File: config.mk
export PLATFORM = asap7
export DESIGN_NAME = signed_divider_seq
export DESIGN_NICKNAME = d
export VERILOG_FILES = /design/src/rtl/fir_div_pkg.sv /design/src/rtl/signed_abs.sv /design/src/rtl/signed_divider_seq.sv
export SDC_FILE = /design/constraint.sdc
export NUM_CORES = 1
export LEC_CHECK = 0
export ABC_CLOCK_PERIOD_IN_PS = 740
export BUFFER_PORTS_ARGS = -buffer_cell BUFx2_ASAP7_75t_R
export CORE_MARGIN = 2
export CORE_UTILIZATION = 55
export CORNER = BC
export DETAILED_ROUTE_END_ITERATION = 10
export MAX_ROUTING_LAYER = M5
export PLACE_DENSITY = 0.77
export SLEW_MARGIN = 20
export SYNTH_ARGS = -nofsm -noshare
export SYNTH_HDL_FRONTEND = slang
export SYNTH_SLANG_ARGS = --single-unit
File: constraint.sdc
# times in ps, capacitances in fF
create_clock -name clk -period 740 [get_ports clk]
set_clock_uncertainty 20 [all_clocks]
set_input_delay 148 -clock clk [delete_from_list [all_inputs] [get_ports clk]]
set_output_delay 148 -clock clk [all_outputs]
set_load 1 [all_outputs]
File: src/rtl/fir_div_pkg.sv
// fir_div_pkg
// Shared definitions for the sequential signed divider:
//   state_t      - 2-bit FSM encoding (IDLE, CALC, FIX, DONE)
//   step_cnt_w() - width of the quotient-bit step counter for an n-bit dividend
package fir_div_pkg;

    typedef enum logic [1:0] {
        IDLE = 2'd0,
        CALC = 2'd1,
        FIX  = 2'd2,
        DONE = 2'd3
    } state_t;

    function automatic int step_cnt_w(input int n);
        return $clog2(n) + 1;
    endfunction

endpackage

File: src/rtl/signed_abs.sv
// signed_abs
// Combinational two's-complement conditional negation.
// When used as a magnitude unit, neg is tied to the operand MSB, so y = |a|
// as an unsigned W-bit value (the most-negative input maps to 2^(W-1)).
// When used to re-apply a sign, neg selects y = -a.
// Ports:
//   a    in  W  operand
//   neg  in  1  negate a when high
//   y    out W  a or -a
//   sign out 1  MSB of a
module signed_abs #(
    parameter int W = 16
) (
    input  logic [W-1:0] a,
    input  logic         neg,
    output logic [W-1:0] y,
    output logic         sign
);

    assign sign = a[W-1];
    assign y    = neg ? (~a + {{(W-1){1'b0}}, 1'b1}) : a;

endmodule

File: src/rtl/signed_divider_seq.sv
// signed_divider_seq
// Sequential restoring signed divider, one quotient bit per clock.
// Quotient truncates toward zero; remainder takes the dividend's sign.
// Ports:
//   clk      in  1  rising-edge clock
//   rst      in  1  synchronous active-high reset
//   start    in  1  launch request, accepted in IDLE or DONE
//   dividend in  N  signed dividend, sampled on accepted start
//   divisor  in  m  signed divisor, sampled on accepted start
//   busy     out 1  high in CALC and FIX
//   done     out 1  one-cycle pulse when results are valid
//   quo      out N  signed quotient
//   rem      out m  signed remainder
//   dbz      out 1  divide-by-zero flag
//   ovf      out 1  quotient overflow flag (-2^(N-1) / -1)
module signed_divider_seq
    import fir_div_pkg::*;
#(
    parameter int N = 32,
    parameter int m = 16
) (
    input  logic         clk,
    input  logic         rst,
    input  logic         start,
    input  logic [N-1:0] dividend,
    input  logic [m-1:0] divisor,
    output logic         busy,
    output logic         done,
    output logic [N-1:0] quo,
    output logic [m-1:0] rem,
    output logic         dbz,
    output logic         ovf
);

    localparam int CW = step_cnt_w(N);

    state_t        state;
    logic [CW-1:0] cnt;

    // Operand magnitudes and latched signs
    logic [N-1:0]  dvd_mag;
    logic [m-1:0]  dsr_mag;
    logic          dvd_sign;
    logic          dsr_sign;

    // Working registers: q_p starts as |dividend| and fills with quotient bits
    // from the right as the dividend bits are consumed from the left.
    logic [N-1:0]  q_p;
    logic [m:0]    rem_p;
    logic [m-1:0]  dsr_p;
    logic          rsign_p;
    logic          dsign_p;
    logic          dbz_p;
    logic          ovf_p;

    logic [m:0]    shifted;
    logic [m+1:0]  diff;
    logic          take;

    logic [N-1:0]  quo_fix;
    logic [m-1:0]  rem_fix;
    logic          quo_sign_unused;
    logic          rem_sign_unused;

    signed_abs #(.W(N)) u_abs_dvd (
        .a    (dividend),
        .neg  (dividend[N-1]),
        .y    (dvd_mag),
        .sign (dvd_sign)
    );

    signed_abs #(.W(m)) u_abs_dsr (
        .a    (divisor),
        .neg  (divisor[m-1]),
        .y    (dsr_mag),
        .sign (dsr_sign)
    );

    signed_abs #(.W(N)) u_neg_quo (
        .a    (q_p),
        .neg  (rsign_p),
        .y    (quo_fix),
        .sign (quo_sign_unused)
    );

    signed_abs #(.W(m)) u_neg_rem (
        .a    (rem_p[m-1:0]),
        .neg  (dsign_p),
        .y    (rem_fix),
        .sign (rem_sign_unused)
    );

    // Restoring step: the partial remainder is always below |divisor| <= 2^(m-1),
    // so the shifted value fits m+1 bits; one extra bit exposes the borrow.
    always_comb begin
        shifted = {rem_p[m-1:0], q_p[N-1]};
        diff    = {1'b0, shifted} - {2'b00, dsr_p};
        take    = ~diff[m+1];
    end

    always_ff @(posedge clk) begin
        if (rst) begin
            state <= IDLE;
            cnt   <= '0;
            busy  <= 1'b0;
            done  <= 1'b0;
            quo   <= '0;
            rem   <= '0;
            dbz   <= 1'b0;
            ovf   <= 1'b0;
        end else begin
            case (state)
                IDLE, DONE: begin
                    done <= 1'b0;
                    if (start) begin
                        q_p     <= dvd_mag;
                        dsr_p   <= dsr_mag;
                        rsign_p <= dvd_sign ^ dsr_sign;
                        dsign_p <= dvd_sign;
                        dbz_p   <= (divisor == '0);
                        ovf_p   <= (dividend == {1'b1, {(N-1){1'b0}}}) && (divisor == '1);
                        cnt     <= '0;
                        busy    <= 1'b1;
                        if (divisor == '0) begin
                            // Park the raw dividend bits here; FIX returns them as rem.
                            // Divide-by-zero skips CALC but still passes through FIX,
                            // so done arrives two cycles after start.
                            rem_p <= {1'b0, dividend[m-1:0]};
                            state <= FIX;
                        end else begin
                            rem_p <= '0;
                            state <= CALC;
                        end
                    end else begin
                        state <= IDLE;
                    end
                end

                CALC: begin
                    rem_p <= take ? diff[m:0] : shifted;
                    q_p   <= {q_p[N-2:0], take};
                    if (cnt == CW'(N - 1)) begin
                        state <= FIX;
                    end else begin
                        cnt <= cnt + 1'b1;
                    end
                end

                FIX: begin
                    // For -2^(N-1) / -1 the magnitude 2^(N-1) with a positive
                    // result sign already wraps to the required 0x80..0.
                    if (dbz_p) begin
                        quo <= '1;
                        rem <= rem_p[m-1:0];
                    end else begin
                        quo <= quo_fix;
                        rem <= rem_fix;
                    end
                    dbz   <= dbz_p;
                    ovf   <= ovf_p;
                    busy  <= 1'b0;
                    done  <= 1'b1;
                    state <= DONE;
                end

                default: begin
                    state <= IDLE;
                    busy  <= 1'b0;
                    done  <= 1'b0;
                end
            endcase
        end
    end

endmodule

File: asap7_excerpts/config.mk
# Excerpt of asap7/config.mk
# The design's config.mk overrides what is set with ?=.
export DONT_USE_CELLS          = *x1p*_ASAP7* *xp*_ASAP7*
export DONT_USE_CELLS          += SDF* ICG*
export MIN_ROUTING_LAYER       ?= M2
export MIN_CLK_ROUTING_LAYER   ?= M4
export MAX_ROUTING_LAYER       ?= M7
File: asap7_excerpts/tech.lef
# Excerpt of asap7/lef/asap7_tech_1x_201209.lef
LAYER M2
  TYPE ROUTING ;
  DIRECTION HORIZONTAL ;
  WIDTH 0.018 ;
  PITCH 0.045 0.036 ;
END M2
LAYER M3
  TYPE ROUTING ;
  DIRECTION VERTICAL ;
  PITCH 0.036 ;
  WIDTH 0.018 ;
END M3
LAYER M4
  TYPE ROUTING ;
  DIRECTION HORIZONTAL ;
  PITCH 0.048 ;
  WIDTH 0.024 ;
END M4
LAYER M5
  TYPE ROUTING ;
  DIRECTION VERTICAL ;
  PITCH 0.048 ;
  WIDTH 0.024 ;
END M5
LAYER M6
  TYPE ROUTING ;
  DIRECTION HORIZONTAL ;
  PITCH 0.064 ;
  WIDTH 0.032 ;
END M6
LAYER M7
  TYPE ROUTING ;
  DIRECTION VERTICAL ;
  PITCH 0.064 ;
  WIDTH 0.032 ;
  TYPE ROUTING ;
  DIRECTION VERTICAL ;
END M7
# Excerpt of asap7/lef/asap7sc7p5t_28_R_1x_220121a.lef
SITE asap7sc7p5t
  CLASS CORE ;
  SIZE 0.054 BY 0.270 ;
END asap7sc7p5t
File: asap7_excerpts/setRC.tcl
# Excerpt of asap7/setRC.tcl
# kohm/um and fF/um, for estimates until the routed wires are extracted.
set_layer_rc -layer M2 -resistance 4.62311E-02 -capacitance 1.84542E-01
set_layer_rc -layer M3 -resistance 3.63251E-02 -capacitance 1.53955E-01
set_layer_rc -layer M4 -resistance 2.03083E-02 -capacitance 1.89434E-01
set_layer_rc -layer M5 -resistance 1.93005E-02 -capacitance 1.71593E-01
set_layer_rc -layer M6 -resistance 1.18619E-02 -capacitance 1.76146E-01
set_layer_rc -layer M7 -resistance 1.25311E-02 -capacitance 1.47030E-01
set_wire_rc -signal -resistance 3.23151E-02 -capacitance 1.73323E-01
set_wire_rc -clock -resistance 5.13971E-02 -capacitance 1.44549E-01
File: asap7_excerpts/cells.lib
/* An excerpt, not the whole library; the values are those that the flow read. It holds, for a
   selection of cell families, the type with the most instances after synthesis (run 1). Some cells
   of the worst setup path after synthesis (run 1) are included. Some of that path's arcs have their
   delay table, in full. Of an arc's conditions, only those that set its delay on the path are kept.
   All files have the units and conditions of the first. Other cells, attributes and tables are
   omitted. */
/* asap7/lib/NLDM/asap7sc7p5t_AO_RVT_FF_nldm_211120.lib.gz */
library (asap7sc7p5t_AO_RVT_FF_nldm_211120) {
  delay_model : table_lookup;
  capacitive_load_unit (1,ff);
  leakage_power_unit : "1pW";
  time_unit : "1ps";
  voltage_unit : "1V";
  nom_temperature : 0;
  nom_voltage : 0.77;
  operating_conditions (PVT_0P77V_0C) {
    process : 1;
    temperature : 0;
    voltage : 0.77;
  }
  lu_table_template (delay_template_7x7_x1) {
    variable_1 : input_net_transition;
    variable_2 : total_output_net_capacitance;
  }
  cell (AO21x1_ASAP7_75t_R) {
    area : 0.08748;
    leakage_power () {
      value : 82.0151;
    }
    pin (Y) {
      direction : output;
      function : "(A1 * A2) + (B)";
    }
    pin (A1) {
      direction : input;
      capacitance : 0.620008;
    }
    pin (A2) {
      direction : input;
      capacitance : 0.634173;
    }
    pin (B) {
      direction : input;
      capacitance : 0.634463;
    }
  }
  cell (AOI21x1_ASAP7_75t_R) {
    area : 0.11664;
    pin (Y) {
      direction : output;
      function : "(!A1 * !B) + (!A2 * !B)";
      timing () {
        related_pin : "B";
        timing_sense : negative_unate;
        timing_type : combinational;
        when : "(A1 * !A2)";
        cell_rise (delay_template_7x7_x1) {
          index_1 ("5, 10, 20, 40, 80, 160, 320");
          index_2 ("0.36, 0.72, 1.44, 2.88, 5.76, 11.52, 23.04");
          values ( \
            "6.58224, 7.57425, 9.47029, 13.229, 20.5693, 35.1955, 64.3612", \
            "8.05003, 9.04459, 10.9626, 14.6989, 22.0752, 36.696, 65.8836", \
            "10.1169, 11.4443, 13.8547, 17.8818, 25.2913, 39.8242, 68.9943", \
            "12.9424, 14.6526, 17.8209, 23.0963, 31.6689, 46.3363, 75.462", \
            "16.785, 19.029, 23.0274, 29.9133, 41.2563, 59.0409, 88.1461", \
            "22.3696, 25.2988, 30.3598, 39.3327, 54.1722, 77.5126, 113.554", \
            "30.5717, 34.2711, 40.972, 52.4448, 71.599, 102.22, 149.492" \
          );
        }
      }
    }
    pin (A1) {
      direction : input;
      capacitance : 1.23979;
    }
    pin (A2) {
      direction : input;
      capacitance : 1.08977;
    }
    pin (B) {
      direction : input;
      capacitance : 1.24162;
    }
  }
}
/* asap7/lib/NLDM/asap7sc7p5t_INVBUF_RVT_FF_nldm_220122.lib.gz */
library (asap7sc7p5t_INVBUF_RVT_FF_nldm_211120) {
  cell (INVx1_ASAP7_75t_R) {
    area : 0.04374;
    leakage_power () {
      value : 32.6162;
    }
    pin (Y) {
      direction : output;
      function : "!A";
    }
    pin (A) {
      direction : input;
      capacitance : 0.683716;
    }
  }
}
/* asap7/lib/NLDM/asap7sc7p5t_OA_RVT_FF_nldm_211120.lib.gz */
library (asap7sc7p5t_OA_RVT_FF_nldm_211120) {
  cell (OA21x2_ASAP7_75t_R) {
    area : 0.10206;
    leakage_power () {
      value : 118.393;
    }
    pin (Y) {
      direction : output;
      function : "(A1 * B) + (A2 * B)";
    }
    pin (A1) {
      direction : input;
      capacitance : 0.618357;
    }
    pin (A2) {
      direction : input;
      capacitance : 0.64849;
    }
    pin (B) {
      direction : input;
      capacitance : 0.636321;
    }
  }
}
/* asap7/lib/NLDM/asap7sc7p5t_SIMPLE_RVT_FF_nldm_211120.lib.gz */
library (asap7sc7p5t_SIMPLE_RVT_FF_nldm_250407) {
  lu_table_template (delay_template_7x7) {
    variable_1 : input_net_transition;
    variable_2 : total_output_net_capacitance;
  }
  cell (AND2x2_ASAP7_75t_R) {
    area : 0.08748;
    pin (Y) {
      direction : output;
      function : "(A * B)";
      timing () {
        related_pin : "B";
        timing_sense : positive_unate;
        timing_type : combinational;
        cell_fall (delay_template_7x7) {
          index_1 ("5, 10, 20, 40, 80, 160, 320");
          index_2 ("1.44, 2.88, 5.76, 11.52, 23.04, 46.08, 92.16");
          values ( \
            "13.9294, 16.1726, 19.993, 26.9498, 40.448, 67.2566, 120.767", \
            "15.5715, 17.8149, 21.6388, 28.6146, 42.1023, 68.8939, 122.448", \
            "18.7696, 20.9977, 24.8384, 31.8057, 45.2973, 72.1149, 125.675", \
            "23.5796, 25.9486, 29.8863, 36.932, 50.426, 77.243, 130.764", \
            "30.38, 32.9329, 37.0757, 44.2087, 57.7727, 84.57, 138.107", \
            "40.1348, 43.0062, 47.404, 54.7516, 68.3536, 95.1079, 148.678", \
            "54.5025, 57.6843, 62.6229, 70.5026, 84.3015, 110.899, 164.382" \
          );
        }
      }
    }
    pin (A) {
      direction : input;
      capacitance : 0.565527;
    }
    pin (B) {
      direction : input;
      capacitance : 0.577011;
    }
  }
  cell (OR4x2_ASAP7_75t_R) {
    area : 0.11664;
    pin (Y) {
      direction : output;
      function : "(A) + (B) + (C) + (D)";
      timing () {
        related_pin : "C";
        timing_sense : positive_unate;
        timing_type : combinational;
        cell_fall (delay_template_7x7) {
          index_1 ("5, 10, 20, 40, 80, 160, 320");
          index_2 ("1.44, 2.88, 5.76, 11.52, 23.04, 46.08, 92.16");
          values ( \
            "31.1404, 34.4198, 39.6615, 48.251, 63.0678, 90.5529, 144.235", \
            "32.0426, 35.3186, 40.5636, 49.1541, 63.989, 91.433, 145.147", \
            "33.772, 37.0467, 42.2917, 50.8846, 65.7045, 93.1941, 146.891", \
            "37.1491, 40.4303, 45.6838, 54.2735, 69.1358, 96.5985, 150.297", \
            "42.4906, 45.891, 51.3268, 60.1022, 75.159, 102.717, 156.422", \
            "51.7701, 55.3121, 60.8943, 69.8834, 85.1029, 112.961, 166.775", \
            "67.8466, 71.6508, 77.6112, 86.9934, 102.537, 130.508, 184.479" \
          );
        }
      }
    }
    pin (A) {
      direction : input;
      capacitance : 0.656953;
    }
    pin (B) {
      direction : input;
      capacitance : 0.61397;
    }
    pin (C) {
      direction : input;
      capacitance : 0.611683;
    }
    pin (D) {
      direction : input;
      capacitance : 0.629715;
    }
  }
  cell (XNOR2x2_ASAP7_75t_R) {
    area : 0.16038;
    cell_leakage_power : 154.365;
    leakage_power () {
      value : 154.365;
    }
    pin (Y) {
      direction : output;
      function : "(A * B) + (!A * !B)";
    }
    pin (A) {
      direction : input;
      capacitance : 1.08224;
    }
    pin (B) {
      direction : input;
      capacitance : 1.01434;
    }
  }
}
/* asap7/lib/NLDM/asap7sc7p5t_SEQ_RVT_FF_nldm_220123.lib */
library (asap7sc7p5t_SEQ_RVT_FF_nldm_220123) {
  cell (DFFHQNx1_ASAP7_75t_R) {
    area : 0.2916;
    leakage_power () {
      value : 150.698;
    }
    pin (QN) {
      direction : output;
      function : "IQN";
    }
    pin (CLK) {
      direction : input;
      capacitance : 0.52201;
    }
    pin (D) {
      direction : input;
      capacitance : 0.62135;
    }
    ff (IQN,IQNN) {
      clocked_on : "CLK";
      next_state : "!D";
    }
  }
}
### Word level (Yosys, flattened, before mapping)

Cells that the tools add are included.

* register bits: 128
* output and inout bits: 52

* add/sub/neg operators: 6
* equal/unequal tests: 9
* mux-type cells: 22
* bitwise logic cells: 7
* reductions and logical operators: 10

Operators by type and width (number)
* 2-to-1 mux 32 bit: 4
* 2-to-1 mux 16 bit: 5
* adder 32 x 1 -> 32 bit (second input constant): 2
* inverter 32 bit: 2
* one-hot mux 32 bit (2 select lines): 1
* adder 16 x 1 -> 16 bit (second input constant): 2
* equality test 32 bit (second input constant): 1
* inverter 16 bit: 2
* one-hot mux 16 bit (2 select lines): 1
* subtractor 17 x 16 -> 18 bit: 1
* equality test 16 bit (second input constant): 1
* logical NOT 16 bit: 1
* 2-to-1 mux 15 bit: 1
* 2-to-1 mux 6 bit: 2
* one-hot mux 6 bit (2 select lines): 1
* AND reduction 3 bit: 3
* adder 6 x 1 -> 6 bit (second input constant): 1
* equality test 6 x 5 -> 1 bit (second input constant): 1
* 2-to-1 mux 2 bit: 3
* inequality test 2 bit (second input constant): 3
* one-hot mux 2 bit (3 select lines): 1
* equality test 2 bit (second input constant): 2
* one-hot mux 1 bit (2 select lines): 2
* nonzero test 2 bit: 2
* other kinds (8): 9

### Depth between registers and ports, before layout

Gate-level depths: netlist (run 1).

* depth in word-level cells: 5
* mapped depth: 12
* gate-level depth less buffers: 11

### By module

A second synthesis (run 1) with hierarchy kept.

* cells, all modules: 1165
* area, all modules: 144.313 um2

Modules (own cells, without submodules)
* signed_divider_seq: instances 1, cells each 857, area an instance 106.726 um2
* signed_abs (u_abs_dvd ...): instances 2, cells each 109, area an instance 13.384 um2
* signed_abs (u_abs_dsr ...): instances 2, cells each 45, area an instance 5.409 um2

### Least setup slack after synthesis (run 1)

Ideal clock, no wire load.

* path type: input -> register
* start: input dividend[3]
* end: register q_p[26]
* setup time: 14.6 ps
* arrival time: 393.0 ps
* data required time: 705.4 ps
* setup slack: 312.4 ps
* stages: 10
* cells stage by stage: OR5x1 -> OR4x2 -> OR5x2 -> OR3x1 -> BUFx6f -> OR3x1 -> AND2x2 -> XNOR2x1 -> OA211x2 -> AOI21x1

* cells in the longest elaborated chain, start to end: 5

Ends and longest elaborated chain
* start, declared: RTL line signed_divider_seq.sv:25 `input logic [N-1:0] dividend,`
* inverter 32 bit: RTL line signed_abs.sv:21 `assign y = neg ? (~a + {{(W-1){1'b0}}, 1'b1}) : a;`
* adder 32 x 1 -> 32 bit: RTL line signed_abs.sv:21
* 2-to-1 mux 32 bit: RTL line signed_abs.sv:21
* 2-to-1 mux 32 bit: RTL line signed_divider_seq.sv:115 `if (start) begin`
* one-hot mux 32 bit (2 select lines): RTL line signed_divider_seq.sv:112 `case (state)`
* end signal, assigned: RTL line signed_divider_seq.sv:116 `q_p <= dvd_mag;`
* end signal, assigned: RTL line signed_divider_seq.sv:141 `q_p <= {q_p[N-2:0], take};`
* end, declared: RTL line signed_divider_seq.sv:48 `logic [N-1:0] q_p;`

No other way between the ends. The select of a mux whose other input is x is not followed.
A chain may end at the register's enable or synchronous reset.

### Worst setup path in the final report (run 1)

* start: register state[0]
* end: register ovf_p

* cells in the longest elaborated chain, start to end: 3
* elaborated cells on any way between the ends: 4

Ends and longest elaborated chain
* start, declared: RTL line signed_divider_seq.sv:37 `state_t state;`
* start signal, assigned: RTL line signed_divider_seq.sv:103 `state <= IDLE;`
* start signal, assigned: RTL line signed_divider_seq.sv:129 `state <= FIX;`
* start signal, assigned: RTL line signed_divider_seq.sv:132 `state <= CALC;`
* equality test 2 bit / logical NOT 2 bit (equally long branches): RTL line signed_divider_seq.sv:112
* OR reduction 2 bit (*): RTL line signed_divider_seq.sv:112
* AND reduction 3 bit (no line) (*)
* end signal, assigned: RTL line signed_divider_seq.sv:121 `ovf_p <= (dividend == {1'b1, {(N-1){1'b0}}}) && (divisor == '1);`
* end, declared: RTL line signed_divider_seq.sv:54 `logic ovf_p;`

Mark *: on every way between the ends. The rest lies on a longest branch, timed or not.

### The excerpt's cells in the synthesized netlist (run 1)

Cells by type
* DFFHQNx1: number 128, area of all instances 37.325 um2
* INVx1: number 121, area of all instances 5.293 um2
* XNOR2x2: number 101, area of all instances 16.198 um2
* AO21x1: number 80, area of all instances 6.998 um2
* OA21x2: number 66, area of all instances 6.736 um2
* AND2x2: number 45, area of all instances 3.937 um2
* AOI21x1: number 42, area of all instances 4.899 um2
* OR4x2: number 1, area of all instances 0.117 um2
* other types (32): number 406, area of all instances 43.419 um2
* all cells: number 990, area of all instances 124.921 um2

### Cell delays on the worst setup path before layout (run 1)

Ideal clock, no wire load.

* path type: input -> register
* input arrival: 148.0 ps

Arc by arc
* OR5x1: arc E -> Y, transitions fall -> fall, input transition 0.0 ps, load capacitance 2.98 fF, cell delay 39.3 ps, arrival at the output 187.3 ps
* OR4x2: arc C -> Y, transitions fall -> fall, input transition 23.1 ps, load capacitance 3.08 fF, cell delay 37.9 ps, arrival at the output 225.2 ps
* OR5x2: arc E -> Y, transitions fall -> fall, input transition 16.5 ps, load capacitance 4.29 fF, cell delay 47.0 ps, arrival at the output 272.2 ps
* OR3x1: arc B -> Y, transitions fall -> fall, input transition 21.8 ps, load capacitance 1.33 fF, cell delay 25.0 ps, arrival at the output 297.1 ps
* BUFx6f: arc A -> Y, transitions fall -> fall, input transition 11.7 ps, load capacitance 6.13 fF, cell delay 15.7 ps, arrival at the output 312.8 ps
* OR3x1: arc C -> Y, transitions fall -> fall, input transition 8.7 ps, load capacitance 0.58 fF, cell delay 19.9 ps, arrival at the output 332.7 ps
* AND2x2: arc B -> Y, transitions fall -> fall, input transition 7.8 ps, load capacitance 1.70 fF, cell delay 15.3 ps, arrival at the output 348.0 ps
* XNOR2x1: arc B -> Y, transitions fall -> fall, input transition 7.9 ps, load capacitance 0.57 fF, cell delay 13.4 ps, arrival at the output 361.4 ps
* OA211x2: arc A2 -> Y, transitions fall -> fall, input transition 8.1 ps, load capacitance 1.24 fF, cell delay 22.7 ps, arrival at the output 384.1 ps
* AOI21x1: arc B -> Y, transitions fall -> rise, input transition 10.8 ps, load capacitance 0.62 fF, cell delay 8.9 ps, arrival at the output 393.0 ps

* arrival time: 393.0 ps
* data required time: 705.4 ps
* setup slack: 312.4 ps

==> out/metrics.yaml, run 1 <==
timing:
  fmax_ghz: 2.15
  slew_headroom: 0.381
  rsz0062_at_grt: "false"
  drv_slew: 0
  worst-slew-pin-transition_ps: 198
  period_needed_ps: 466
  finalSetupTns_ps: 0
  finalCritPeriodShare: 0.629
  hold_violations: 0
  setup_ws_ps: 274
  finalSetupViolations: 0
finish:
  layout_common_cells: "128 x DFFHQNx1, 121 x INVx1, 102 x BUFx2, 101 x XNOR2x2, 80 x AO21x1"
  antenna_cells: 0
  final_nets: 1102
  syn_to_final_growth_pct: 10.4
  drive_above_1_share: 0.429
  mostFrequentLayoutCell: "DFFHQNx1"
cts:
  cts_resized: 0
  ctsHoldBuffers: 0
  insertion_delay_ps: 63
  path_clk_slew_ps: 12
  cts_sinks: 128
  cts_tree: "done"
  cts_max_path_buffers: 2
  root_buffer: "BUFx4"
  htreeDepth: 4
  cts_setup_buffers: 0
  cts_buffers: 17
synthesis:
  ys.flop_type: "DFFHQNx1"
  ys_seq_elements: 128
  syn-cell-area_um2: 125
  yosys_warnings: 1
  synth_area_leader_cell: "DFFHQNx1"
  synth_top_area_frac: 0.299
  synth_seq_area_share: 0.299
  synth_cells: 990
  synthDistinctLibCells: 40
  synth.area.top_cells: "DFFHQNx1 30%, XNOR2x2 13%, AO21x1 5.6%"
  syn_nets: 1042
  synth-async-reset-ratio: 0
  avgSynthCellArea_um2: 0.126
die:
  die_w_um: 19.1
  coreArea_um2: 223
  ios: 103
  start_util: 0.560
  fp-row-count: 55
  dieArea_um2: 364
  die_h_um: 19.1
status:
  status: "finished, final reports clean"
global_routing:
  grt_max_degree: 52
  grt_pass1_wl_mm: 4.09
  grt_overflow: 0
  grt_pass1_vias: 8003
  track_usage: 0.112
drt:
  post-route-drc-count: 0
  wl_per_cell_um: 2.22
  vias: 8949
  avgViaCountPerCell: 7.63
  drtIter0Drc: 196
  wirelength_mm: 2.61
  postRouteAntennaNets: 0
  drt_first_pass_iters: 7
worst_setup_path:
  critPathCaptureType: "flop"
  required_ps: 768
  crit_fanout: 33
  critPathArrivalTime_ps: 494
  worstSetupPathType: "reg2reg"
  cp-start-kind: "flop"
place:
  numPortBuffers: 102
  place.gp.congestion: 0.637
  dp_slack_ps: 283
  hpwl_mm: 1.93
power_and_ir_drop:
  ir_worst_vdd_uv: 3080
  p_per_area_nw_per_um2: 12000
  leakagePower_uw: 0.0923
hold_path:
  hold_path_class: "reg2reg"
flow_run:
  maxCapViolations: 0
==> worst paths after layout <==
check / startpoint / end / slack (ps) / depth (start not counted)
hold / removal: ovf_p / ovf_p / 19 / 1
setup / recovery: state[0] / ovf_p / 274 / 6
hold reg to reg: ovf_p / ovf_p / 19 / 1
setup reg to reg: state[0] / ovf_p / 274 / 6
==> logic make-up after synthesis <==
| kind of cell | after synthesis | synth area share |
|---|---|---|
| AOI/OAI and AO/OA | 303 | 0.274 |
| and+or+nand+nor | 241 | 0.177 |
| buffers and inverters | 185 | 0.0809 |
| DFF | 128 | 0.299 |
| xor gates and xnor gates | 122 | 0.157 |
| adders and majority gates | 11 | 0.0121 |
==> layer usage <==
metal	wire length [um]	GRT usage	share of wire
M2	1030	0.198	0.39
M3	1230	0.168	0.47
M4	251	0.0251	0.096
M5	92	0.0256	0.035
M6	0	-	0
M7	0	-	0
==> cells in the mapped netlist (all sizes together), types with 21 or more instances <==
cell / number
AOI21: 42
AND2: 45
XNOR2: 102
NAND2: 41
OA21: 66
OR2: 21
OA211: 46
AND3: 38
DFFHQN: 128
INV: 121
OR3: 50
BUF: 64
AO21: 80
AO221: 39
==> worst max-delay path: stages, from the launching register on <==
cell and delay [ps]:
DFFHQNx1 110, INVx1 23, NAND2x1 87, AND3x1 67, NAND2x1 73, OR5x1 47, OAI22x1 12
==> metrics by stage <==
stage | cells | hold slack [ps] | total power (uW) | util | instance area [um2]
after floorplan | 990 | 15.8 | 1210 | - | 125
after global placement | 1141 | 19.6 | 1290 | 0.588 | 131
after detailed placement | 1141 | 18.8 | 1290 | 0.588 | 131
after CTS | 1173 | 19.0 | 1660 | 0.618 | 138
after global routing | 1173 | 20.8 | 1710 | 0.618 | 138
final | 1173 | 18.7 | 1660 | 0.618 | 138
==> final cells by class <==
| class | count | area (um2) |
|---|---|---|
| Clock buffer | 24 | 6.02 |
| Fill cell | 1186 | 85.1 |
| Timing Repair Buffer | 105 | 7.70 |
| Clock inverter | 8 | 0.831 |
| Inverter | 121 | 5.29 |
| Multi-Input combinational cell | 677 | 77.5 |
| Tap cell | 110 | 3.21 |
| Sequential cell | 128 | 37.3 |
==> where the power goes <==
part           switching [uW]  total [uW]  internal, uW
registers                 121         514           393
logic                     311         776           465
clock network             127         371           244
==> sequential cells by signal, indices dropped and copies added, names as in the netlist <==
register  flops
state         2
dbz_p         1
rsign_p       1
rem          16
rem_p        16
cnt           6
done          1
ovf_p         1
ovf           1
dsign_p       1
q_p          32
quo          32
dbz           1
busy          1
dsr_p        16
Note: power is estimated with default switching activity, not from simulation.
==> run 2: changes to the inputs <==
--- a/config.mk
+++ b/config.mk
@@ -5,14 +5,14 @@
 export SDC_FILE = /design/constraint.sdc
 export NUM_CORES = 1
 export LEC_CHECK = 0
-export ABC_CLOCK_PERIOD_IN_PS = 740
+export ABC_CLOCK_PERIOD_IN_PS = 383
 export BUFFER_PORTS_ARGS = -buffer_cell BUFx2_ASAP7_75t_R
 export CORE_MARGIN = 2
-export CORE_UTILIZATION = 55
+export CORE_UTILIZATION = 54
 export CORNER = BC
 export DETAILED_ROUTE_END_ITERATION = 10
 export MAX_ROUTING_LAYER = M5
-export PLACE_DENSITY = 0.77
+export PLACE_DENSITY = 0.79
 export SLEW_MARGIN = 20
 export SYNTH_ARGS = -nofsm -noshare
 export SYNTH_HDL_FRONTEND = slang
==> constraint.sdc (replaced) <==
# times in ps, capacitances in fF
create_clock -name clk -period 383 [get_ports clk]
set_clock_uncertainty 20 [all_clocks]
set_input_delay 76.6 -clock clk [delete_from_list [all_inputs] [get_ports clk]]
set_output_delay 76.6 -clock clk [all_outputs]
set_load 1 [all_outputs]
==> out/metrics.yaml, run 2 (synthesized netlist as in run 1, its figures left out) <==
worst_setup_path:
  crit_fanout: 6  # -82%
  reg2regPathDepth: 9  # +3
  cp_num_buf_inv: 0  # -1
  r2r-start: "q_p[1]"
  r2r-end: "quo[29]"
  critical_path.top_delay_family: "simple AND/OR/NAND/NOR gates"
  worst_path_largest_cell_delay_ps: 53  # -57 ps
  required_ps: 410  # -358 ps
  cp_slowest_cell: "DFFHQNx1"
  cp-start-kind: "flop"
  crit_top_cell: "AND3x1"
  cp.depth: 9  # +3
  path_cells: "AND4x1, AND3x1, AND3x1, AND4x1, AND3x1, AND5x1, OR2x2, XNOR2x2, AOI221x1"
  critPathCaptureType: "flop"
  worstSetupPathType: "reg2reg"
  critPathArrivalTime_ps: 366  # -128 ps
  timing.reg2reg.setup_slack_ps: 44  # -230 ps
cts:
  htreeDepth: 4  # unchanged
  cts_tree: "done"
  cts_buffers: 17  # unchanged
  insertion_delay_ps: 67  # +5 ps
  path_clk_slew_ps: 13  # about the same
  root_buffer: "BUFx4"
  cts_setup_buffers: 0  # unchanged
  cts_sinks: 128  # unchanged
  ctsHoldBuffers: 0  # unchanged
  cts_max_path_buffers: 2  # unchanged
  cts_resized: 0  # unchanged
hold_path:
  hold_depth: 3  # +2
  hold_path_class: "in2reg"
  min_to: "rem_p[11]"
  min-delay-start: "dividend[11]"
finish:
  drive_above_1_share: 0.438  # +0.00951
  antenna_cells: 0  # unchanged
  final_nets: 1120  # +1.6%
  syn_to_final_growth_pct: 11.6
  layout_common_cells: "128 x DFFHQNx1, 121 x INVx1, 103 x BUFx2, 101 x XNOR2x2, 80 x AO21x1"
  reg_top3: "q_p: 32 flops, quo: 32 flops"
  mostFrequentLayoutCell: "DFFHQNx1"
die:
  die_h_um: 19.2  # +0.73%
  coreArea_um2: 225  # +0.72%
  die_w_um: 19.2  # +0.73%
  start_util: 0.556  # -0.00400
  ios: 103  # unchanged
  dieArea_um2: 369  # +1.5%
  fp-row-count: 55  # unchanged
drt:
  drtIter0Drc: 278  # +42%
  vias: 9106  # +1.8%
  wl_per_cell_um: 2.21  # -0.41%
  postRouteAntennaNets: 0  # unchanged
  wirelength_mm: 2.63  # +1.1%
  avgViaCountPerCell: 7.65  # +0.22%
  drt_first_pass_iters: 4  # -3
  post-route-drc-count: 0  # unchanged
global_routing:
  track_usage: 0.111  # -0.000511
  grt_pass1_wl_mm: 4.07  # -0.37%
  grt_overflow: 0  # unchanged
  grt_pass1_vias: 8151  # +1.8%
  grt_max_degree: 52  # unchanged
timing:
  finalCritPeriodShare: 0.885  # +0.256
  rsz0062_at_grt: "false"
  finalSetupViolations: 0  # unchanged
  hold_slack_ps: 13.9  # -4.88 ps
  fmax_ghz: 2.95  # +37%
  drv_slew: 0  # unchanged
  worst-slew-pin-transition_ps: 166  # -32.7 ps
  finalSetupTns_ps: 0  # unchanged
  hold_violations: 0  # unchanged
  period_needed_ps: 339  # -127 ps
  slew_headroom: 0.483  # +0.102
power_and_ir_drop:
  leakagePower_uw: 0.0937  # +1.6%
  p_per_area_nw_per_um2: 23100  # +91%
  ir_worst_vdd_uv: 6970  # +130%
status:
  status: "finished, final reports clean"
place:
  numPortBuffers: 102  # unchanged
  hpwl_mm: 1.98  # +2.7%
  place.gp.congestion: 0.655  # +2.8%
flow_run:
  maxCapViolations: 0  # unchanged
run 2: cell count changes in the layout (fill, tap and decap cells not counted):
cell | before | now
INVx5 | 4 | 3
BUFx4f | 0 | 1
BUFx2 | 102 | 103
INVx3 | 1 | 3
BUFx6f | 0 | 1
BUFx3 | 3 | 20
INVx6 | 3 | 0
run 2: worst reg2reg max path: stages, from the launching register on:
cell and delay, ps:
DFFHQNx1 53, AND4x1 32, AND3x1 30, AND3x1 32
AND4x1 37, AND3x1 31, AND5x1 34, OR2x2 16
XNOR2x2 25, AOI221x1 11
run 2: layer usage:
metal | global-route usage | routed length (um) | up-vias
M2 | 0.190 | 995 | 4911
M7 | - | 0 | -
M5 | 0.0257 | 97 | 0
M3 | 0.170 | 1270 | 519
M1 | - | - | 3590
M6 | - | 0 | 0
M4 | 0.0297 | 271 | 86
run 2: layout make-up:
type / count / area (um2)
clock buffers: 26 / 6.21
clock inverters: 6 / 0.525
fillers: 1162 / 85.1
inverters: 121 / 5.29
multi-input cells: 677 / 77.5
flip-flops and latches: 128 / 37.3
well taps: 110 / 3.21
repair buffers: 123 / 9.33
run 2: worst max-delay path by stage:
stage | start | end | slack (ps)
4_1_cts | q_p[1] | quo[29] | 48
3_5_place_dp | dividend[3] | q_p[31] | 6
5_1_grt | q_p[1] | quo[29] | 38
2_1_floorplan | dividend[3] | q_p[26] | 27
6_report | q_p[1] | quo[29] | 44
3_3_place_gp | dividend[3] | q_p[31] | 8
run 2: where the power goes:
| group | leakage (uW) | internal [uW] | switching (uW) |
|---|---|---|---|
| combinational | 0.0673 | 907 | 615 |
| clock | 0.00647 | 476 | 234 |
| sequential | 0.0199 | 760 | 221 |
run 2: per-stage QoR:
stage | instance area (um2) | total power, uW | utilization | std cells | setup slack (ps)
CTS | 139 | 3210 | 0.621 | 1191 | 48.1
finish | 139 | 3210 | 0.621 | 1191 | 43.9
global route | 139 | 3300 | 0.621 | 1191 | 37.8
global placement | 133 | 2500 | 0.591 | 1159 | 7.53
detailed placement | 133 | 2510 | 0.591 | 1159 | 6.26
floorplan | 125 | 2340 | - | 990 | 26.8
==> run 3: changes to the inputs <==
--- a/config.mk
+++ b/config.mk
@@ -7,7 +7,8 @@
 export LEC_CHECK = 0
 export ABC_CLOCK_PERIOD_IN_PS = 383
 export BUFFER_PORTS_ARGS = -buffer_cell BUFx2_ASAP7_75t_R
-export CORE_MARGIN = 2
+export CAP_MARGIN = 20
+export CORE_MARGIN = 1
 export CORE_UTILIZATION = 54
 export CORNER = BC
 export DETAILED_ROUTE_END_ITERATION = 10
==> out/metrics.yaml, run 3 (synthesized netlist as in run 1, its figures left out) <==
drt:
  postRouteAntennaNets: 0  # unchanged
  vias: 9096  # -0.11%
  avgViaCountPerCell: 7.62  # -0.36%
  post-route-drc-count: 0  # unchanged
  wl_per_cell_um: 2.18  # -1.7%
  drt_first_pass_iters: 4  # unchanged
  drtIter0Drc: 245  # -12%
  wirelength_mm: 2.60  # -1.4%
flow_run:
  maxCapViolations: 0  # unchanged
global_routing:
  grt.busiest_layer: "M2"
  grt_pass1_vias: 8250  # +1.2%
  grt_max_degree: 52  # unchanged
  track_usage: 0.137  # +0.0257
  grt_overflow: 0  # unchanged
  gr-usage-m3: 0.215  # +0.0449
  grt_util_m2: 0.241  # +0.0511
  gr-usage-m4: 0.0220  # -0.00778
  grt_pass1_wl_mm: 4.10  # +0.56%
timing:
  worst-slew-pin-transition_ps: 174  # +8.73 ps
  slew_headroom: 0.455  # -0.0273
  finalSetupViolations: 0  # unchanged
  finalCritPeriodShare: 0.895  # +0.00960
  finalSetupTns_ps: 0  # unchanged
  period_needed_ps: 343  # +3.68 ps
  drv_slew: 0  # unchanged
  fmax_ghz: 2.92  # -1.1%
  rsz0062_at_grt: "false"
  hold_violations: 0  # unchanged
die:
  coreArea_um2: 229  # +2.2%
  die_h_um: 17.2  # -10%
  fp-row-count: 56  # +1.8%
  start_util: 0.544  # -0.0119
  die_w_um: 17.2  # -10%
  ios: 103  # unchanged
  dieArea_um2: 296  # -20%
cts:
  cts_max_path_buffers: 2  # unchanged
  cts_buffers: 17  # unchanged
  insertion_delay_ps: 64  # -4 ps
  root_buffer: "BUFx4"
  ctsHoldBuffers: 0  # unchanged
  cts_sinks: 128  # unchanged
  htreeDepth: 4  # unchanged
  cts_tree: "done"
  path_clk_slew_ps: 14  # about the same
  cts_resized: 0  # unchanged
  cts_setup_buffers: 0  # unchanged
worst_setup_path:
  cp-start-kind: "flop"
  worst_path_largest_cell_delay_ps: 51  # about the same
  critPathArrivalTime_ps: 376  # +9 ps
  crit_top_cell: "AO21x1"
  required_ps: 416  # +6 ps
  cp_slowest_cell: "DFFHQNx1"
  cp_num_buf_inv: 1  # +1
  worstSetupPathType: "reg2reg"
  crit_fanout: 16  # +10
  critPathCaptureType: "flop"
  path_cells: "INVx1, AO22x1, AO32x1, AO21x1, AO21x1, OR2x2, AND2x2, XNOR2x2, OA211x2"
  critical_path.top_delay_family: "compound AO/OA/AOI/OAI gates"
hold_path:
  hold_path_class: "in2reg"
finish:
  mostFrequentLayoutCell: "DFFHQNx1"
  reg_top3: "q_p: 32 flops, quo: 32 flops"
  utilization: 0.602  # -0.0190
  layoutNonFillerInstCount: 1194  # +0.25%
  syn_to_final_growth_pct: 10.5
  drive_above_1_share: 0.439  # +0.000519
  final_nets: 1121  # +0.089%
  antenna_cells: 0  # unchanged
  layout_common_cells: "128 x DFFHQNx1, 121 x INVx1, 105 x BUFx2, 101 x XNOR2x2, 80 x AO21x1"
  final_cell_area_um2: 138  # -0.95%
  fillers: 1236  # +6.4%
power_and_ir_drop:
  ir_worst_vdd_uv: 7110  # +1.9%
  leakagePower_uw: 0.0922  # -1.7%
  p_per_area_nw_per_um2: 22400  # -3.0%
status:
  status: "finished, final reports clean"
place:
  dpl_cell_area_um2: 133  # +0.11%
  placed_cells: 1162  # +0.26%
  place.gp.congestion: 0.638  # -2.6%
  hpwl_mm: 1.91  # -3.7%
  numPortBuffers: 102  # unchanged
[run 3: layout make-up]
type | count | area [um2] | share of cell area
clock inverter | 7 | 0.539 | 0.00391
multi-input combinational | 677 | 77.5 | 0.561
sequential | 128 | 37.3 | 0.270
clock buffer | 25 | 4.72 | 0.0342
inverter | 121 | 5.29 | 0.0383
tap | 112 | 3.27 | 0.0237
timing repair buffer | 124 | 9.42 | 0.0682
[run 3: worst register-to-register path, delay by kind of cell, from the launching register on]
family,cells,stage delay (ps)
buf+inv,1,29
xor+xnor,1,20
simple gates,2,77
compound gates,5,135
flops,1,51
[run 3: worst paths after layout]
path / startpoint / endpoint / slack, ps / cells after the start
setup / recovery: rem_p[2] / rem_p[12] / 40 / 9
hold / removal: dividend[11] / rem_p[11] / 17 / 3
setup reg to reg: rem_p[2] / rem_p[12] / 40 / 9
hold reg to reg: ovf_p / ovf_p / 18 / 1
[run 3: metrics by stage]
step	setup WS, ps	power, uW	hold slack, ps
floorplan	26.8	2340	15.8
global placement	7.85	2510	18.5
detailed placement	7.34	2520	18.0
CTS	46.9	3080	15.2
global route	37.5	3170	14.7
finish	40.3	3090	16.8
[run 3: metal layers]
layer	wire [um]	up-vias
M6	0	0
M1	-	3593
M5	92	0
M7	0	-
M3	1280	520
M4	239	85
M2	982	4898
[run 3: where the power goes]
group / internal, uW / switching [uW]
logic: 912 / 628
clock network: 348 / 219
registers: 761 / 219
